[config.mk]
export PLATFORM = asap7
export DESIGN_NAME = vga_rx_flat
export DESIGN_NICKNAME = d
export VERILOG_FILES = /design/src/rtl/vga_pkg.sv /design/src/rtl/vga_rx_if.sv /design/src/rtl/vga_rx_sync_edge.sv /design/src/rtl/vga_rx.sv /design/src/flat_wrapper.sv
export SDC_FILE = /design/constraint.sdc
export NUM_CORES = 1
export LEC_CHECK = 0
export BUFFER_PORTS_ARGS = -buffer_cell BUFx2_ASAP7_75t_R
export CAP_MARGIN = 5
export CORE_ASPECT_RATIO = 1.25
export CORE_MARGIN = 3
export CORE_UTILIZATION = 36
export CORNER = WC
export CTS_CLUSTER_DIAMETER = 20
export DETAILED_ROUTE_END_ITERATION = 7
export SYNTH_ARGS = -nofsm -noshare
export SYNTH_HDL_FRONTEND = slang
export SYNTH_HIERARCHICAL = 1
export SYNTH_MINIMUM_KEEP_SIZE = 0
export SYNTH_SLANG_ARGS = --single-unit
export TNS_END_PERCENT = 5
[constraint.sdc]
# times in ps, capacitances in fF
create_clock -name clk -period 1074 [get_ports clk]
set_clock_uncertainty 5 [all_clocks]
set_input_delay 161.1 -clock clk [delete_from_list [all_inputs] [get_ports clk]]
set_output_delay 161.1 -clock clk [all_outputs]
set_load 2 [all_outputs]
[src/rtl/vga_pkg.sv]
// Shared VGA geometry defaults and receiver state encoding.
package vga_pkg;

   localparam int unsigned VGA_H_TOTAL     = 800;
   localparam int unsigned VGA_V_TOTAL     = 525;
   localparam int unsigned VGA_H_ACT_START = 144;
   localparam int unsigned VGA_H_ACT       = 640;
   localparam int unsigned VGA_V_ACT_START = 35;
   localparam int unsigned VGA_V_ACT       = 480;

   localparam int unsigned CNT_W = 10;
   localparam int unsigned RGB_W = 12;
   localparam int unsigned ERR_W = 8;

   typedef enum logic [1:0] {
      SEARCH = 2'd0,
      CHECK  = 2'd1,
      LOCKED = 2'd2
   } state_t;

endpackage

[src/rtl/vga_rx_if.sv]
// VGA link: sync/pixel input from the timing source, frame-buffer writes and status out.
interface vga_rx_if;
   import vga_pkg::*;

   logic             hsync;
   logic             vsync;
   logic [RGB_W-1:0] rgb;
   logic             pix_we;
   logic [CNT_W-1:0] pix_x;
   logic [CNT_W-1:0] pix_y;
   logic [RGB_W-1:0] pix_data;
   logic             locked;
   logic             frame_start;
   logic             err;
   logic [ERR_W-1:0] err_cnt;

   // Video source side
   modport master (
      output hsync, vsync, rgb,
      input  pix_we, pix_x, pix_y, pix_data, locked, frame_start, err, err_cnt
   );

   // Receiver side
   modport slave (
      input  hsync, vsync, rgb,
      output pix_we, pix_x, pix_y, pix_data, locked, frame_start, err, err_cnt
   );

endinterface

[src/rtl/vga_rx_sync_edge.sv]
// Input register plus falling-edge detector; previous value idles high so reset never fakes an edge.
module sync_edge (
   input  logic clk,
   input  logic rst,
   input  logic din,
   output logic fall_c
);

   logic q;
   logic prev;

   // Register the raw sync once, keep one cycle of history
   always_ff @(posedge clk) begin
      if (rst) begin
         q    <= 1'b1;
         prev <= 1'b1;
      end else begin
         q    <= din;
         prev <= q;
      end
   end

   assign fall_c = prev & ~q;

endmodule

[src/rtl/vga_rx.sv]
// VGA receiver: recovers pixel position from syncs, checks geometry, writes active pixels once locked.
module vga_rx
   import vga_pkg::*;
#(
   parameter int unsigned H_TOTAL     = VGA_H_TOTAL,
   parameter int unsigned V_TOTAL     = VGA_V_TOTAL,
   parameter int unsigned H_ACT_START = VGA_H_ACT_START,
   parameter int unsigned H_ACT       = VGA_H_ACT,
   parameter int unsigned V_ACT_START = VGA_V_ACT_START,
   parameter int unsigned V_ACT       = VGA_V_ACT
) (
   input  logic     clk,
   input  logic     rst,
   vga_rx_if.slave  vid
);

   localparam int unsigned CW = CNT_W;

   logic             hs_fall;
   logic             vs_fall;
   logic             vs_fell;
   logic [RGB_W-1:0] rgb_q;
   logic [CW-1:0]    hpos, vpos, hpos_nxt, vpos_nxt;
   logic             fs_c, viol_c, bad;
   state_t           state, state_nxt;

   logic             pix_we_d, locked_d, fs_d;
   logic [CW-1:0]    pix_x_d, pix_y_d;
   logic [RGB_W-1:0] pix_data_d;
   logic [ERR_W-1:0] err_cnt_d;

   sync_edge u_hs (.clk(clk), .rst(rst), .din(vid.hsync), .fall_c(hs_fall));
   sync_edge u_vs (.clk(clk), .rst(rst), .din(vid.vsync), .fall_c(vs_fall));

   // Pixel register and "vsync fell since the last hsync edge" marker
   always_ff @(posedge clk) begin
      if (rst) begin
         rgb_q   <= '0;
         vs_fell <= 1'b0;
      end else begin
         rgb_q <= vid.rgb;
         if (hs_fall)      vs_fell <= 1'b0;
         else if (vs_fall) vs_fell <= 1'b1;
      end
   end

   // Position counters and timing-violation detection
   always_comb begin
      hpos_nxt = hpos;
      vpos_nxt = vpos;
      fs_c     = hs_fall & (vs_fell | vs_fall);
      if (hs_fall) begin
         hpos_nxt = '0;
         if (fs_c)                     vpos_nxt = '0;
         else if (vpos != CW'(V_TOTAL)) vpos_nxt = vpos + CW'(1);
      end else if (hpos != CW'(H_TOTAL)) begin
         hpos_nxt = hpos + CW'(1);
      end
      viol_c = (state != SEARCH) &
               ((hs_fall & (hpos != CW'(H_TOTAL - 1))) |
                (~hs_fall & (hpos == CW'(H_TOTAL - 1))) |
                (fs_c & (vpos != CW'(V_TOTAL - 1))));
   end

   // Counter registers and CHECK-window violation memory
   always_ff @(posedge clk) begin
      if (rst) begin
         hpos <= '0;
         vpos <= '0;
         bad  <= 1'b0;
      end else begin
         hpos <= hpos_nxt;
         vpos <= vpos_nxt;
         if (state != CHECK || fs_c) bad <= 1'b0;
         else if (viol_c)            bad <= 1'b1;
      end
   end

   // State register
   always_ff @(posedge clk) begin
      if (rst) state <= SEARCH;
      else     state <= state_nxt;
   end

   // Next-state: lock after one clean frame, drop on any violation
   always_comb begin
      state_nxt = state;
      case (state)
         SEARCH: if (fs_c) state_nxt = CHECK;
         CHECK:  if (fs_c && !(bad || viol_c)) state_nxt = LOCKED;
         LOCKED: if (viol_c) state_nxt = SEARCH;
         default: state_nxt = SEARCH;
      endcase
   end

   // Output decode, aligned to the position the registered outputs will show
   always_comb begin
      pix_we_d   = 1'b0;
      pix_x_d    = '0;
      pix_y_d    = '0;
      pix_data_d = '0;
      locked_d   = (state_nxt == LOCKED);
      fs_d       = fs_c & (state_nxt == LOCKED);
      err_cnt_d  = vid.err_cnt;
      if (viol_c && vid.err_cnt != '1) err_cnt_d = vid.err_cnt + ERR_W'(1);
      if (locked_d &&
          hpos_nxt >= CW'(H_ACT_START) && hpos_nxt < CW'(H_ACT_START + H_ACT) &&
          vpos_nxt >= CW'(V_ACT_START) && vpos_nxt < CW'(V_ACT_START + V_ACT)) begin
         pix_we_d   = 1'b1;
         pix_x_d    = hpos_nxt - CW'(H_ACT_START);
         pix_y_d    = vpos_nxt - CW'(V_ACT_START);
         pix_data_d = rgb_q;
      end
   end

   // Output registers
   always_ff @(posedge clk) begin
      if (rst) begin
         vid.pix_we      <= 1'b0;
         vid.pix_x       <= '0;
         vid.pix_y       <= '0;
         vid.pix_data    <= '0;
         vid.locked      <= 1'b0;
         vid.frame_start <= 1'b0;
         vid.err         <= 1'b0;
         vid.err_cnt     <= '0;
      end else begin
         vid.pix_we      <= pix_we_d;
         vid.pix_x       <= pix_x_d;
         vid.pix_y       <= pix_y_d;
         vid.pix_data    <= pix_data_d;
         vid.locked      <= locked_d;
         vid.frame_start <= fs_d;
         vid.err         <= viol_c;
         vid.err_cnt     <= err_cnt_d;
      end
   end

endmodule

[src/flat_wrapper.sv]
// flat-port wrapper written by rule: the top's interface ports become plain ports
module vga_rx_flat import vga_pkg::*;
#(
   parameter int unsigned H_TOTAL     = VGA_H_TOTAL,
   parameter int unsigned V_TOTAL     = VGA_V_TOTAL,
   parameter int unsigned H_ACT_START = VGA_H_ACT_START,
   parameter int unsigned H_ACT       = VGA_H_ACT,
   parameter int unsigned V_ACT_START = VGA_V_ACT_START,
   parameter int unsigned V_ACT       = VGA_V_ACT
)
  (clk, rst, vid_hsync, vid_vsync, vid_rgb, vid_pix_we, vid_pix_x, vid_pix_y, vid_pix_data, vid_locked, vid_frame_start, vid_err, vid_err_cnt);
  vga_rx_if vid_i ();
  input  logic clk;
  input  logic rst;
  input wire logic [$bits(vid_i.hsync)-1:0] vid_hsync;
  input wire logic [$bits(vid_i.vsync)-1:0] vid_vsync;
  input wire logic [$bits(vid_i.rgb)-1:0] vid_rgb;
  output wire logic [$bits(vid_i.pix_we)-1:0] vid_pix_we;
  output wire logic [$bits(vid_i.pix_x)-1:0] vid_pix_x;
  output wire logic [$bits(vid_i.pix_y)-1:0] vid_pix_y;
  output wire logic [$bits(vid_i.pix_data)-1:0] vid_pix_data;
  output wire logic [$bits(vid_i.locked)-1:0] vid_locked;
  output wire logic [$bits(vid_i.frame_start)-1:0] vid_frame_start;
  output wire logic [$bits(vid_i.err)-1:0] vid_err;
  output wire logic [$bits(vid_i.err_cnt)-1:0] vid_err_cnt;
  assign vid_i.hsync = vid_hsync;
  assign vid_i.vsync = vid_vsync;
  assign vid_i.rgb = vid_rgb;
  assign vid_pix_we = vid_i.pix_we;
  assign vid_pix_x = vid_i.pix_x;
  assign vid_pix_y = vid_i.pix_y;
  assign vid_pix_data = vid_i.pix_data;
  assign vid_locked = vid_i.locked;
  assign vid_frame_start = vid_i.frame_start;
  assign vid_err = vid_i.err;
  assign vid_err_cnt = vid_i.err_cnt;
  vga_rx #(.H_TOTAL(H_TOTAL), .V_TOTAL(V_TOTAL), .H_ACT_START(H_ACT_START), .H_ACT(H_ACT), .V_ACT_START(V_ACT_START), .V_ACT(V_ACT)) u_core (.clk(clk), .rst(rst), .vid(vid_i));
endmodule
==> Word-level counts from Yosys, hierarchy flattened <==
Cells that the tools add are included.
{ "word_totals": {"ff_bits": 84, "in_bits": 16, "output_inout_bits": 44, "wordCells": 76} }
{ "classes": {"addsub": 5, "magnitude_cmp": 4, "n_eq_ne": 10, "mux": 10, "n_bitwise": 15, "reduce_logical": 14} }
{ "op_table": {"columns": ["cell", "count"], "rows": [
  ["two-way mux 10 bit", 5],
  ["!= test 10 bit, second input constant", 4],
  ["adder 10 x 1 -> 10 bit, second input constant", 2],
  ["less-than comparator 10 bit, second input constant", 2],
  ["== test 10 bit, second input constant", 1],
  [">= comparator 10 x 6 -> 1 bit, second input constant", 1],
  [">= comparator 10 x 8 -> 1 bit, second input constant", 1],
  ["subtractor 10 x 6 -> 10 bit, second input constant", 1],
  ["subtractor 10 x 8 -> 10 bit, second input constant", 1],
  ["adder 8 x 1 -> 8 bit, second input constant", 1],
  ["AND 1 bit", 8],
  ["!= test 8 bit, second input constant", 1],
  ["logical AND 1 bit", 6],
  ["two-way mux 2 bit", 3],
  ["case mux 2 bit (3 select lines)", 1],
  ["OR reduction 2 bit", 3],
  ["== test 2 bit, second input constant", 2],
  ["NOT 1 bit", 4],
  ["OR 1 bit", 3],
  ["== test 2 x 1 -> 1 bit, second input constant", 1],
  ["logical NOT 2 bit", 1],
  ["logical OR 1 bit", 2],
  ["!= test 2 x 1 -> 1 bit, second input constant", 1],
  ["nonzero test 2 bit", 1],
  ["2 further kinds", 2]
]} }

==> Longest topological paths before layout <==
Gate-level depths: netlist (run 1).
{ "depth": {"depth_word": 19, "depth_mapped": 11} }

==> Modules after synthesis <==
The synthesis (run 1) kept the hierarchy.
{ "modules_own_cells": {"columns": ["mod", "instances", "cells_per_inst", "area_each_um2", "seq_area_each_um2"], "rows": [
  ["vga_rx", 1, 403, 52.342, 23.036],
  ["sync_edge", 2, 7, 1.152, 0.583]
]} }

==> Worst setup path after synthesis (run 1) <==
Ideal clock, no wire load.
{ "synth_path": {"kind": "reg2reg", "start": "register u_core.hpos[0]", "end": "register u_core/vid.pix_x[5] (netlist name)", "setup_time_ps": 26.9, "arrival_ps": 573.0, "setup_slack_ps": 469.2, "stages_incl_launch_ff": 11, "n_path_buf": 4, "synth_period_minus_slack_ps": 604.8, "cell_sequence": "DFFHQNx1 OR5x1 BUFx3 OR5x1 NAND2x1 AND4x1 BUFx6f AND5x2 BUFx6f OA211x2 BUFx6f"} }
{ "synth_via": {"elab_chain_cells": 17, "word_cells_on_any_way": 27} }
{ "synth_rtl": {"columns": ["element", "line", "source"], "rows": [
  ["start: declaration", "vga_rx.sv:23", "logic [CW-1:0] hpos, vpos, hpos_nxt, vpos_nxt;"],
  ["start signal: assignment", "vga_rx.sv:72", "hpos <= hpos_nxt;"],
  ["parallel branches: the longest is 17 deep, another holds adder 10 x 1 -> 10 bit", null, null]
]} }
Several ways; the timed one is not identified.
A chain may end at the register's enable or synchronous reset.

==> Final worst setup path (run 1) <==
{ "layout_path": {"start": "register u_core.u_hs.q", "end": "register u_core/vid.pix_y[4] (netlist name)"} }
{ "layout_via": {"elab_chain_cells": 19, "word_cells_on_any_way": 32} }
{ "layout_rtl": {"columns": ["element", "line", "source"], "rows": [
  ["start: declaration", "vga_rx_sync_edge.sv:9", "logic q;"],
  ["start signal: assignment", "vga_rx_sync_edge.sv:18", "q <= din;"],
  ["NOT 1 bit (*)", "vga_rx_sync_edge.sv:23", "assign fall_c = prev & ~q;"],
  ["AND 1 bit (*)", "vga_rx_sync_edge.sv:23", null],
  ["via u_core.hs_fall", "vga_rx.sv:19", "logic hs_fall;"],
  ["NOT 1 bit", "vga_rx.sv:61", "(~hs_fall & (hpos == CW'(H_TOTAL - 1))) |"],
  ["AND 1 bit", "vga_rx.sv:61", null],
  ["OR 1 bit", "vga_rx.sv:60", "((hs_fall & (hpos != CW'(H_TOTAL - 1))) |"],
  ["OR 1 bit", "vga_rx.sv:61", null],
  ["AND 1 bit", "vga_rx.sv:59", "viol_c = (state != SEARCH) &"],
  ["[3 not listed]", null, null],
  ["two-way mux 2 bit", "vga_rx.sv:90", "CHECK: if (fs_c && !(bad || viol_c)) state_nxt = LOCKED;"],
  ["case mux 2 bit (3 select lines)", "vga_rx.sv:88", "case (state)"],
  ["== test 2 bit", "vga_rx.sv:102", "locked_d = (state_nxt == LOCKED);"],
  ["logical AND 1 bit", "vga_rx.sv:106", "if (locked_d &&"],
  ["logical AND 1 bit (2 in series)", "vga_rx.sv:107", "hpos_nxt >= CW'(H_ACT_START) && hpos_nxt < CW'(H_ACT_START + H_ACT) &&"],
  ["logical AND 1 bit", "vga_rx.sv:108", "vpos_nxt >= CW'(V_ACT_START) && vpos_nxt < CW'(V_ACT_START + V_ACT)) begin"],
  ["NOT 1 bit (no line)", null, null],
  ["OR reduction 2 bit (no line)", null, null]
]} }
The timed path passes the listed nets; every way through them passes the cells marked *.

==> impl_metrics.toml, run 1 <==
[status]
status = "finished, final reports clean"

[floorplanning]
die_w_um = 17.0
initial_core_util_pct = 36.9
core_sq_um = 148
io_pins = 60
die_h_um = 19.8
std_cell_rows = 50
die_area_sq_um = 337

[timing]
report.final.slew_viol_count = 0
timing.final.crit_share_pct = 69.1
hold_viol = 0
tightestPinTransition_ps = 196
tns_ps = 0
fmax_mhz = 1350
rsz0062_at_grt = "false"
finalSetupViolCount = 0
timing.slew.headroom_pct = 38.9
min_period_ps = 742

[detailed_routing]
ant_nets = 0
initialDrtViolationCount = 51
drt-vias-per-instance = 5.87
via_count = 3323
dr.max_layer_used = "M5"
wl_um = 998
first_pass_iters = 4
wl_m2_um = 356
wl_per_cell_um = 1.76
wl_m4_um = 96
remaining_drc_errors = 0
dr_wl_m3_um = 478

[power_and_ir_drop]
powerDensity_nw_per_um2 = 2170
peakVddDrop_mv = 0.945
p_leak_nw = 818

[cts]
cts_buffers = 9
htree_levels = 3
cts_resized = 0
post-cts-setup-buffer-count = 0
ctsLongestPathBuffers = 2
cts_tree = "built"
path_clk_slew_ps = 44
clockRootBuffer = "BUFx4"
clock_sink_count = 83
cts_hold_buf = 0
clkLatencyLatePin_ps = 95

[worst_setup_path]
endpoint_kind = "flip-flop"
crit_chain = "AND2x4, INVx1, AO21x1, OA211x2, OR5x1, OAI21x1, BUFx2, AND4x2"
start_kind = "flip-flop"
rrSetupSlack_ps = 332
crit_buf_inv = 2
cpPeakStageDelay_ps = 104
worstSetupPathType = "reg -> reg"
worstPathRequired_ps = 1142
worstPathMaxFanout = 32
cp_slowest_cell = "AO21x1"
cp_data_arrival_time_ps = 809
critical_path.top_delay_family = "compound AO/OA/AOI/OAI gates"

[layout]
area_delta_synth_final_pct = 12.8
antennaDiodeCount = 0
multiInputGateArea_sq_um = 24.3
seq_area_sq_um = 24.2
drive_gt1_share_pct = 36.1
final_nets = 477
layout.cells.non_filler = 566
num-fill-cells = 766

[yosys]
synthFlopType = "DFFHQNx1"
yosysMostFrequentCell = "DFFHQNx1"
synth_area_sq_um = 54.6
ys_ff_latch = 83
ys_warn_count = 35
synth_largest_area_cell = "DFFHQNx1"
synth.avg_cell_area_sq_um = 0.131
yosysTopAreaCellShare_pct = 44.3
async_flop_share_pct = 0
yosysUniqueCellTypes = 37
synthCells = 417
synthTopCellsByCount = "DFFHQNx1 (83), INVx1 (76), AND3x1 (41), AND2x2 (31), NAND2x1 (21)"
ys_seq_area_share_pct = 44.3
syn_nets = 433
synth_area_leaders = "DFFHQNx1 (44%), AND3x1 (6.6%), INVx1 (6.1%)"

[grt]
grt_usage_pct = 3.63
grt_pass1_wl_um = 1560
grt_pass1_vias = 3213
grt_max_degree = 33
grt-ovfl-total = 0

[hold_path]
worstHoldPathType = "reg -> reg"

[run]
drv_cap = 0

[place]
gp_congestion = 0.536
io_buffers = 59
dp_cells = 550
dpl.hpwl_um = 767
==> logic make-up after synthesis <==
kind of cell	share of synthesized area, %
buffers and inverters	11.2
AO/OA/AOI/OAI	10.7
other	0.0800
XOR/XNOR	4.70
AND/OR/NAND/NOR	29.0
flip-flops	44.3
==> worst register-to-register path: cells and delay by family (launching register included) <==
family                 cells  stage delay (ps)
AOI/OAI and AO/OA          3              219
buffers and inverters      2              174
and+or+nand+nor            3              219
DFF                        1              102
==> path summary, 6_finish.rpt <==
| path | start | end | cells past startpoint |
|---|---|---|---|
| worst max-delay path | u_core/u_hs/q | u_core/vid.pix_y[4] | 8 |
| worst min register to register | u_core/rgb_q[4] | u_core/vid.pix_data[4] | 2 |
| worst max register to register | u_core/u_hs/q | u_core/vid.pix_y[4] | 8 |
| worst min-delay path | u_core/rgb_q[4] | u_core/vid.pix_data[4] | 2 |
==> final cells by class <==
type | count | area share (%)
inverter | 78 | 5.58
multi-input combinational | 227 | 39.4
timing repair buffer | 61 | 7.22
clock inverter | 5 | 1.23
tap | 100 | 4.73
sequential | 83 | 39.3
clock buffer | 11 | 2.53
tie | 1 | 0.0710
==> per-stage QoR <==
step	utilization, %	hold WS (ps)	setup WS (ps)	instance area (sq um)	power (mW)
after floorplan	-	74.0	469	54.6	0.0824
after global placement	40.1	75.5	353	59.3	0.0839
after detailed placement	40.1	77.4	342	59.3	0.0839
after CTS	41.6	73.7	334	61.6	0.135
after global routing	41.6	74.4	307	61.6	0.137
final	41.6	71.9	332	61.6	0.134
==> cell usage in the layout (no fill, tap or decap), types with 3 or more instances in the layout <==
| cell | netlist | layout |
|---|---|---|
| AND2x2 | 31 | 31 |
| AND3x1 | 41 | 41 |
| AND4x1 | 10 | 10 |
| AO21x1 | 5 | 5 |
| AOI21x1 | 7 | 7 |
| BUFx2 | 17 | 61 |
| BUFx4 | 0 | 9 |
| DFFHQNx1 | 83 | 83 |
| INVx1 | 76 | 76 |
| NAND2x1 | 21 | 21 |
| NOR2x1 | 16 | 16 |
| NOR3x1 | 3 | 3 |
| OA211x2 | 10 | 10 |
| OA21x2 | 9 | 9 |
| OAI21x1 | 9 | 9 |
| OR2x2 | 8 | 8 |
| OR3x1 | 11 | 11 |
| OR4x1 | 7 | 7 |
| OR5x1 | 5 | 5 |
| XNOR2x2 | 13 | 13 |
| XOR2x2 | 3 | 3 |
==> metal layers <==
metal | track usage (%) | up-vias
M7 | 0 | -
M6 | 0 | 0
M5 | 2.06 | 0
M4 | 1.91 | 42
M3 | 7.24 | 137
M2 | 6.58 | 1727
M1 | - | 1417
==> state kept, by name, indices dropped and copies added (netlist names) <==
register                flops
u_core/u_hs/q               1
u_core/vid.err              1
u_core/u_vs/prev            1
u_core/rgb_q               12
u_core/u_vs/q               1
u_core/vid.pix_we           1
u_core/vpos                10
u_core/vid.pix_data        12
u_core/vid.pix_y           10
u_core/hpos                10
u_core/bad                  1
u_core/u_hs/prev            1
u_core/vs_fell              1
u_core/vid.err_cnt          8
u_core/state                2
u_core/vid.pix_x           10
u_core/vid.frame_start      1
==> report_power, final <==
| part | leakage, nW | total, mW | internal, mW | switching, mW |
|---|---|---|---|---|
| logic | 561 | 0.00725 | 0.00314 | 0.00355 |
| clock network | 39.6 | 0.0529 | 0.0251 | 0.0278 |
| registers | 217 | 0.0735 | 0.0724 | 0.000890 |
(Power assumes the default switching activity.)
==> inputs of run 2 (changes only) <==
ABC_AREA = 1   (was unset)
clock period = 670 ps   (was 1074 ps; I/O delays follow)
==> impl_metrics.toml, run 2 <==
[cts]
htree_levels = 3
ctsLongestPathBuffers = 2
path_clk_slew_ps = 40
cts_tree = "built"
clock_sink_count = 83
clockRootBuffer = "BUFx4"
cts_hold_buf = 0
clkLatencyLatePin_ps = 96
cts_buffers = 9

[yosys]
synth_area_leaders = "DFFHQNx1 (42%), NOR2x2 (8.0%), NOR2x1 (6.5%)"
syn_nets = 453
synth.avg_cell_area_sq_um = 0.133
synthTopCellsByCount = "DFFHQNx1 (83), INVx1 (78), NOR2x1 (43), NAND2x1 (38), NOR2x2 (32)"
synthFlopType = "DFFHQNx1"
ys_ff_latch = 83
yosysTopAreaCellShare_pct = 41.6
ys_seq_area_share_pct = 41.6
synth_largest_area_cell = "DFFHQNx1"
synthCells = 437
yosysUniqueCellTypes = 29
async_flop_share_pct = 0
yosysMostFrequentCell = "DFFHQNx1"
synth_area_sq_um = 58.2
ys_warn_count = 35

[timing]
min_period_ps = 637
tns_ps = 0
report.final.slew_viol_count = 0
rsz0062_at_grt = "false"
hold_viol = 0
timing.final.crit_share_pct = 95.0
finalSetupViolCount = 0
timing.slew.headroom_pct = 33.3
whs_ps = 23.4
tightestPinTransition_ps = 214
fmax_mhz = 1570

[hold_path]
holdPathStages = 3
min_to = "u_core/u_hs/q"
hold_start = "vid_hsync"
worstHoldPathType = "in -> reg"

[worst_setup_path]
endpoint_kind = "flip-flop"
critical_path.top_delay_family = "simple AND/OR/NAND/NOR gates"
worstPathMaxFanout = 18
r2r-end = "u_core/vid.pix_data[1]"
crit_chain = "INVx2, NOR2x2, BUFx2, NAND2x1, XOR2x2, NAND2x1, INVx1, NOR2x1, NAND3x1, OAI21x1, NAND3x2, BUFx6f, NOR2x1"
worstSetupPathType = "reg -> reg"
r2r_cells = 13
r2r_start = "u_core/u_hs/q"
rrSetupSlack_ps = 33
worstPathRequired_ps = 752
cp_data_arrival_time_ps = 719
start_kind = "flip-flop"
cp_slowest_cell = "DFFHQNx1"
crit_buf_inv = 4
cpPeakStageDelay_ps = 103

[floorplanning]
io_pins = 60
initial_core_util_pct = 37.3
std_cell_rows = 51
die_h_um = 20.2
die_area_sq_um = 351
die_w_um = 17.4
core_sq_um = 156

[power_and_ir_drop]
powerDensity_nw_per_um2 = 3180
peakVddDrop_mv = 0.991
power_mw = 0.211
p_leak_nw = 863

[detailed_routing]
drt-vias-per-instance = 5.23
wl_per_cell_um = 1.61
wl_um = 981
first_pass_iters = 2
via_count = 3187
remaining_drc_errors = 0
ant_nets = 0
dr_wl_m3_um = 432
wl_m2_um = 404
wl_m4_um = 97
initialDrtViolationCount = 89

[place]
io_buffers = 59
dp_cells = 591
gp_congestion = 0.525
dpl.hpwl_um = 786

[layout]
post-route-util_pct = 42.6
final_cell_mix = "DFFHQNx1 (83), INVx1 (78), BUFx2 (67)"
final_nets = 518
area_delta_synth_final_pct = 14.3
antennaDiodeCount = 0
layout.cells.non_filler = 609
drive_gt1_share_pct = 35.9
reg.largest.list = "u_core/rgb_q (12), u_core/vid.pix_data (12)"
final_common_cell = "DFFHQNx1"

[status]
status = "finished, final reports clean"

[grt]
grt_pass1_vias = 3173
grt_pass1_wl_um = 1590
grt_max_degree = 26
grt_usage_pct = 3.59
grt-ovfl-total = 0

[run]
drv_cap = 0
[run 2: cell count changes in the layout (fill, tap and decap cells not counted), sizes merged, moves of 14 or more]
cell / change
NOR2: +59
AND3: -37
NAND3: +14
NAND2: +20
AOI21: +17
[run 2: power breakdown]
part / leakage, nW / switching (mW) / internal [mW]
Sequential: 217 / 0.00176 / 0.116
Combinational: 610 / 0.00761 / 0.00532
Clock: 35.6 / 0.0404 / 0.0391
[run 2: kinds of logic after synthesis]
kind of cell              share of synthesized area [%]
DFF                                                41.6
buffers and inverters                              9.71
xor gates and xnor gates                           3.30
other                                            0.0751
and+or+nand+nor                                    33.9
AOI/OAI and AO/OA                                  11.5
[run 2: how the worst max path moves through the flow]
| stage | startpoint | endpoint | depth (start not counted) |
|---|---|---|---|
| global placement | u_core/u_hs/q | u_core/vid.pix_x[0] | 13 |
| floorplan | u_core/u_hs/q | u_core/vid.pix_y[5] | 12 |
| finish | u_core/u_hs/q | u_core/vid.pix_data[1] | 13 |
| CTS | u_core/u_hs/q | u_core/vid.pix_x[3] | 13 |
| global route | u_core/u_hs/q | u_core/vid.pix_y[0] | 14 |
| detailed placement | u_core/u_hs/q | u_core/vid.pix_x[3] | 13 |
[run 2: final cells by class]
type	count	area (sq um)
fill	794	89.6
multi-input combinational	252	28.3
sequential	83	24.2
timing repair buffer	68	5.07
inverter	87	3.97
tap	102	2.97
clock buffer	12	1.63
clock inverter	4	0.350
tie	1	0.0437
[run 2: tightest hold or removal path, stage by stage]
cell and delay [ps]:
BUFx2 23, INVx1 14, NAND2x2 11
[run 2: per-layer routing]
metal / GRT usage (%) / share of wire (%) / up-vias
M7: 0 / 0 / -
M6: 0 / 0 / 0
M5: 1.82 / 4.8 / 0
M4: 1.76 / 9.9 / 40
M3: 6.49 / 44 / 105
M2: 7.61 / 41 / 1605
M1: - / - / 1437
[run 2: what timing repair did]
action,CTS,global route
resized for setup,0,0
setup endpoints to repair,0,9
setup buffers,0,2
[run 2: metrics by stage]
step | worst slack (ps) | cell area [sq um]
after detailed placement | 30.1 | 64.5
after global placement | 42.3 | 64.5
final | 33.2 | 66.6
after CTS | 24.3 | 66.4
after global routing | 5.03 | 66.6
after floorplan | 108 | 58.2
==> inputs of run 3 (changes only) <==
CTS_BUF_LIST = BUFx8_ASAP7_75t_R   (was unset)
==> impl_metrics.toml, run 3 (synthesized netlist as in run 2, its figures left out) <==
[status]
status = "finished, final reports clean"

[worst_setup_path]
r2r_start = "u_core/u_hs/q"
cpPeakStageDelay_ps = 98
r2r-end = "u_core/vid.pix_x[2]"
crit_start = "u_core/u_hs/q"
start_kind = "flip-flop"
endpoint_kind = "flip-flop"
path_depth = 13
critical_path.top_delay_family = "buffers and inverters"
r2r_cells = 13
cp_data_arrival_time_ps = 689
worstPathRequired_ps = 721
crit_buf_inv = 5
crit_chain = "INVx2, NOR2x2, INVx2, AOI21x1, INVx3, NAND2x1, INVx1, NOR2x1, NAND3x1, OAI21x1, NAND3x2, BUFx5, NOR2x2"
worstSetupPathType = "reg -> reg"
cp_slowest_cell = "DFFHQNx1"
crit_path_end = "u_core/vid.pix_x[2]"
worstPathMaxFanout = 11
rrSetupSlack_ps = 32

[grt]
grt_pass1_wl_um = 1590
grt_usage_pct = 3.59
grt_max_degree = 26
grt_pass1_vias = 3162
grt-ovfl-total = 0

[timing]
finalSetupViolCount = 0
tns_ps = 0
tightestPinTransition_ps = 215
report.final.slew_viol_count = 0
timing.slew.headroom_pct = 32.8
rsz0062_at_grt = "false"
hold_viol = 0
min_period_ps = 638
fmax_mhz = 1570
whs_ps = 44.9
timing.final.crit_share_pct = 95.2
fin_ws_ps = 32.4

[cts]
cts_hold_buf = 0
clockRootBuffer = "BUFx8"
post-cts-setup-buffer-count = 0
cts_tree = "built"
ctsLongestPathBuffers = 2
cts_buffers = 9
cts_resized = 0
clkLatencyLatePin_ps = 78
htree_levels = 3
path_clk_slew_ps = 26
clock_sink_count = 83

[run]
drv_cap = 0

[layout]
final_cell_mix = "DFFHQNx1 (83), INVx1 (79), BUFx2 (64)"
final_nets = 516
post-route-util_pct = 42.6
drive_gt1_share_pct = 35.4
reg.largest.list = "u_core/rgb_q (12), u_core/vid.pix_data (12)"
area_delta_synth_final_pct = 14.3
num-fill-cells = 792
final_common_cell = "DFFHQNx1"
antennaDiodeCount = 0
layout.cells.non_filler = 607
final_area_sq_um = 66.6

[detailed_routing]
via_count = 3199
dr_wl_m3_um = 437
drt-vias-per-instance = 5.27
wl_m4_um = 95
ant_nets = 0
wl_per_cell_um = 1.62
remaining_drc_errors = 0
initialDrtViolationCount = 79
wl_m2_um = 402
wl_um = 982
first_pass_iters = 2

[power_and_ir_drop]
peakVddDrop_mv = 0.881
p_leak_nw = 862
power_mw = 0.214
powerDensity_nw_per_um2 = 3210

[floorplanning]
die_area_sq_um = 351
initial_core_util_pct = 37.3
core_sq_um = 156
die_h_um = 20.2
io_pins = 60
std_cell_rows = 51
die_w_um = 17.4

[place]
pre_cts_slack_ps = 30.1
place_area_sq_um = 64.5
dp_cells = 591
io_buffers = 59
gp_congestion = 0.525
dpl.hpwl_um = 786

[hold_path]
worstHoldPathType = "in -> reg"
run 3: final cells by class:
type	count	area, sq um	area share (%)
clock inverter	7	0.539	0.810
multi-input combinational	252	28.3	42.6
timing repair buffer	66	4.93	7.40
clock buffer	9	1.57	2.37
sequential	83	24.2	36.4
tie	1	0.0437	0.0657
inverter	87	3.97	5.96
tap	102	2.97	4.47
run 3: worst min-delay path by stage:
stage                        endpoint  depth (start not counted)            start
5_1_grt               u_core/rgb_q[0]                          2       vid_rgb[0]
2_1_floorplan  u_core/vid.pix_data[0]                          1  u_core/rgb_q[0]
4_1_cts                 u_core/u_vs/q                          3        vid_vsync
3_5_place_dp   u_core/vid.pix_data[1]                          1  u_core/rgb_q[1]
6_report                u_core/u_hs/q                          3        vid_hsync
3_3_place_gp   u_core/vid.pix_data[0]                          1  u_core/rgb_q[0]
run 3: routing by layer:
metal,share of wire [%],GRT usage [%]
M2,41,7.61
M3,45,6.47
M4,9.7,1.73
M5,4.8,1.85
M6,0,0
M7,0,0
run 3: power breakdown:
part	leakage [nW]	internal (mW)	switching, mW
sequential	217	0.117	0.00176
combinational	607	0.00524	0.00761
clock	37.8	0.0393	0.0421
total	862	0.162	0.0515
run 3: worst register-to-register path, delay by kind of cell (launching register included):
family          cells  stage delay [ps]
flops               1               98
buf+inv             5              207
compound gates      2              124
simple gates        6              182
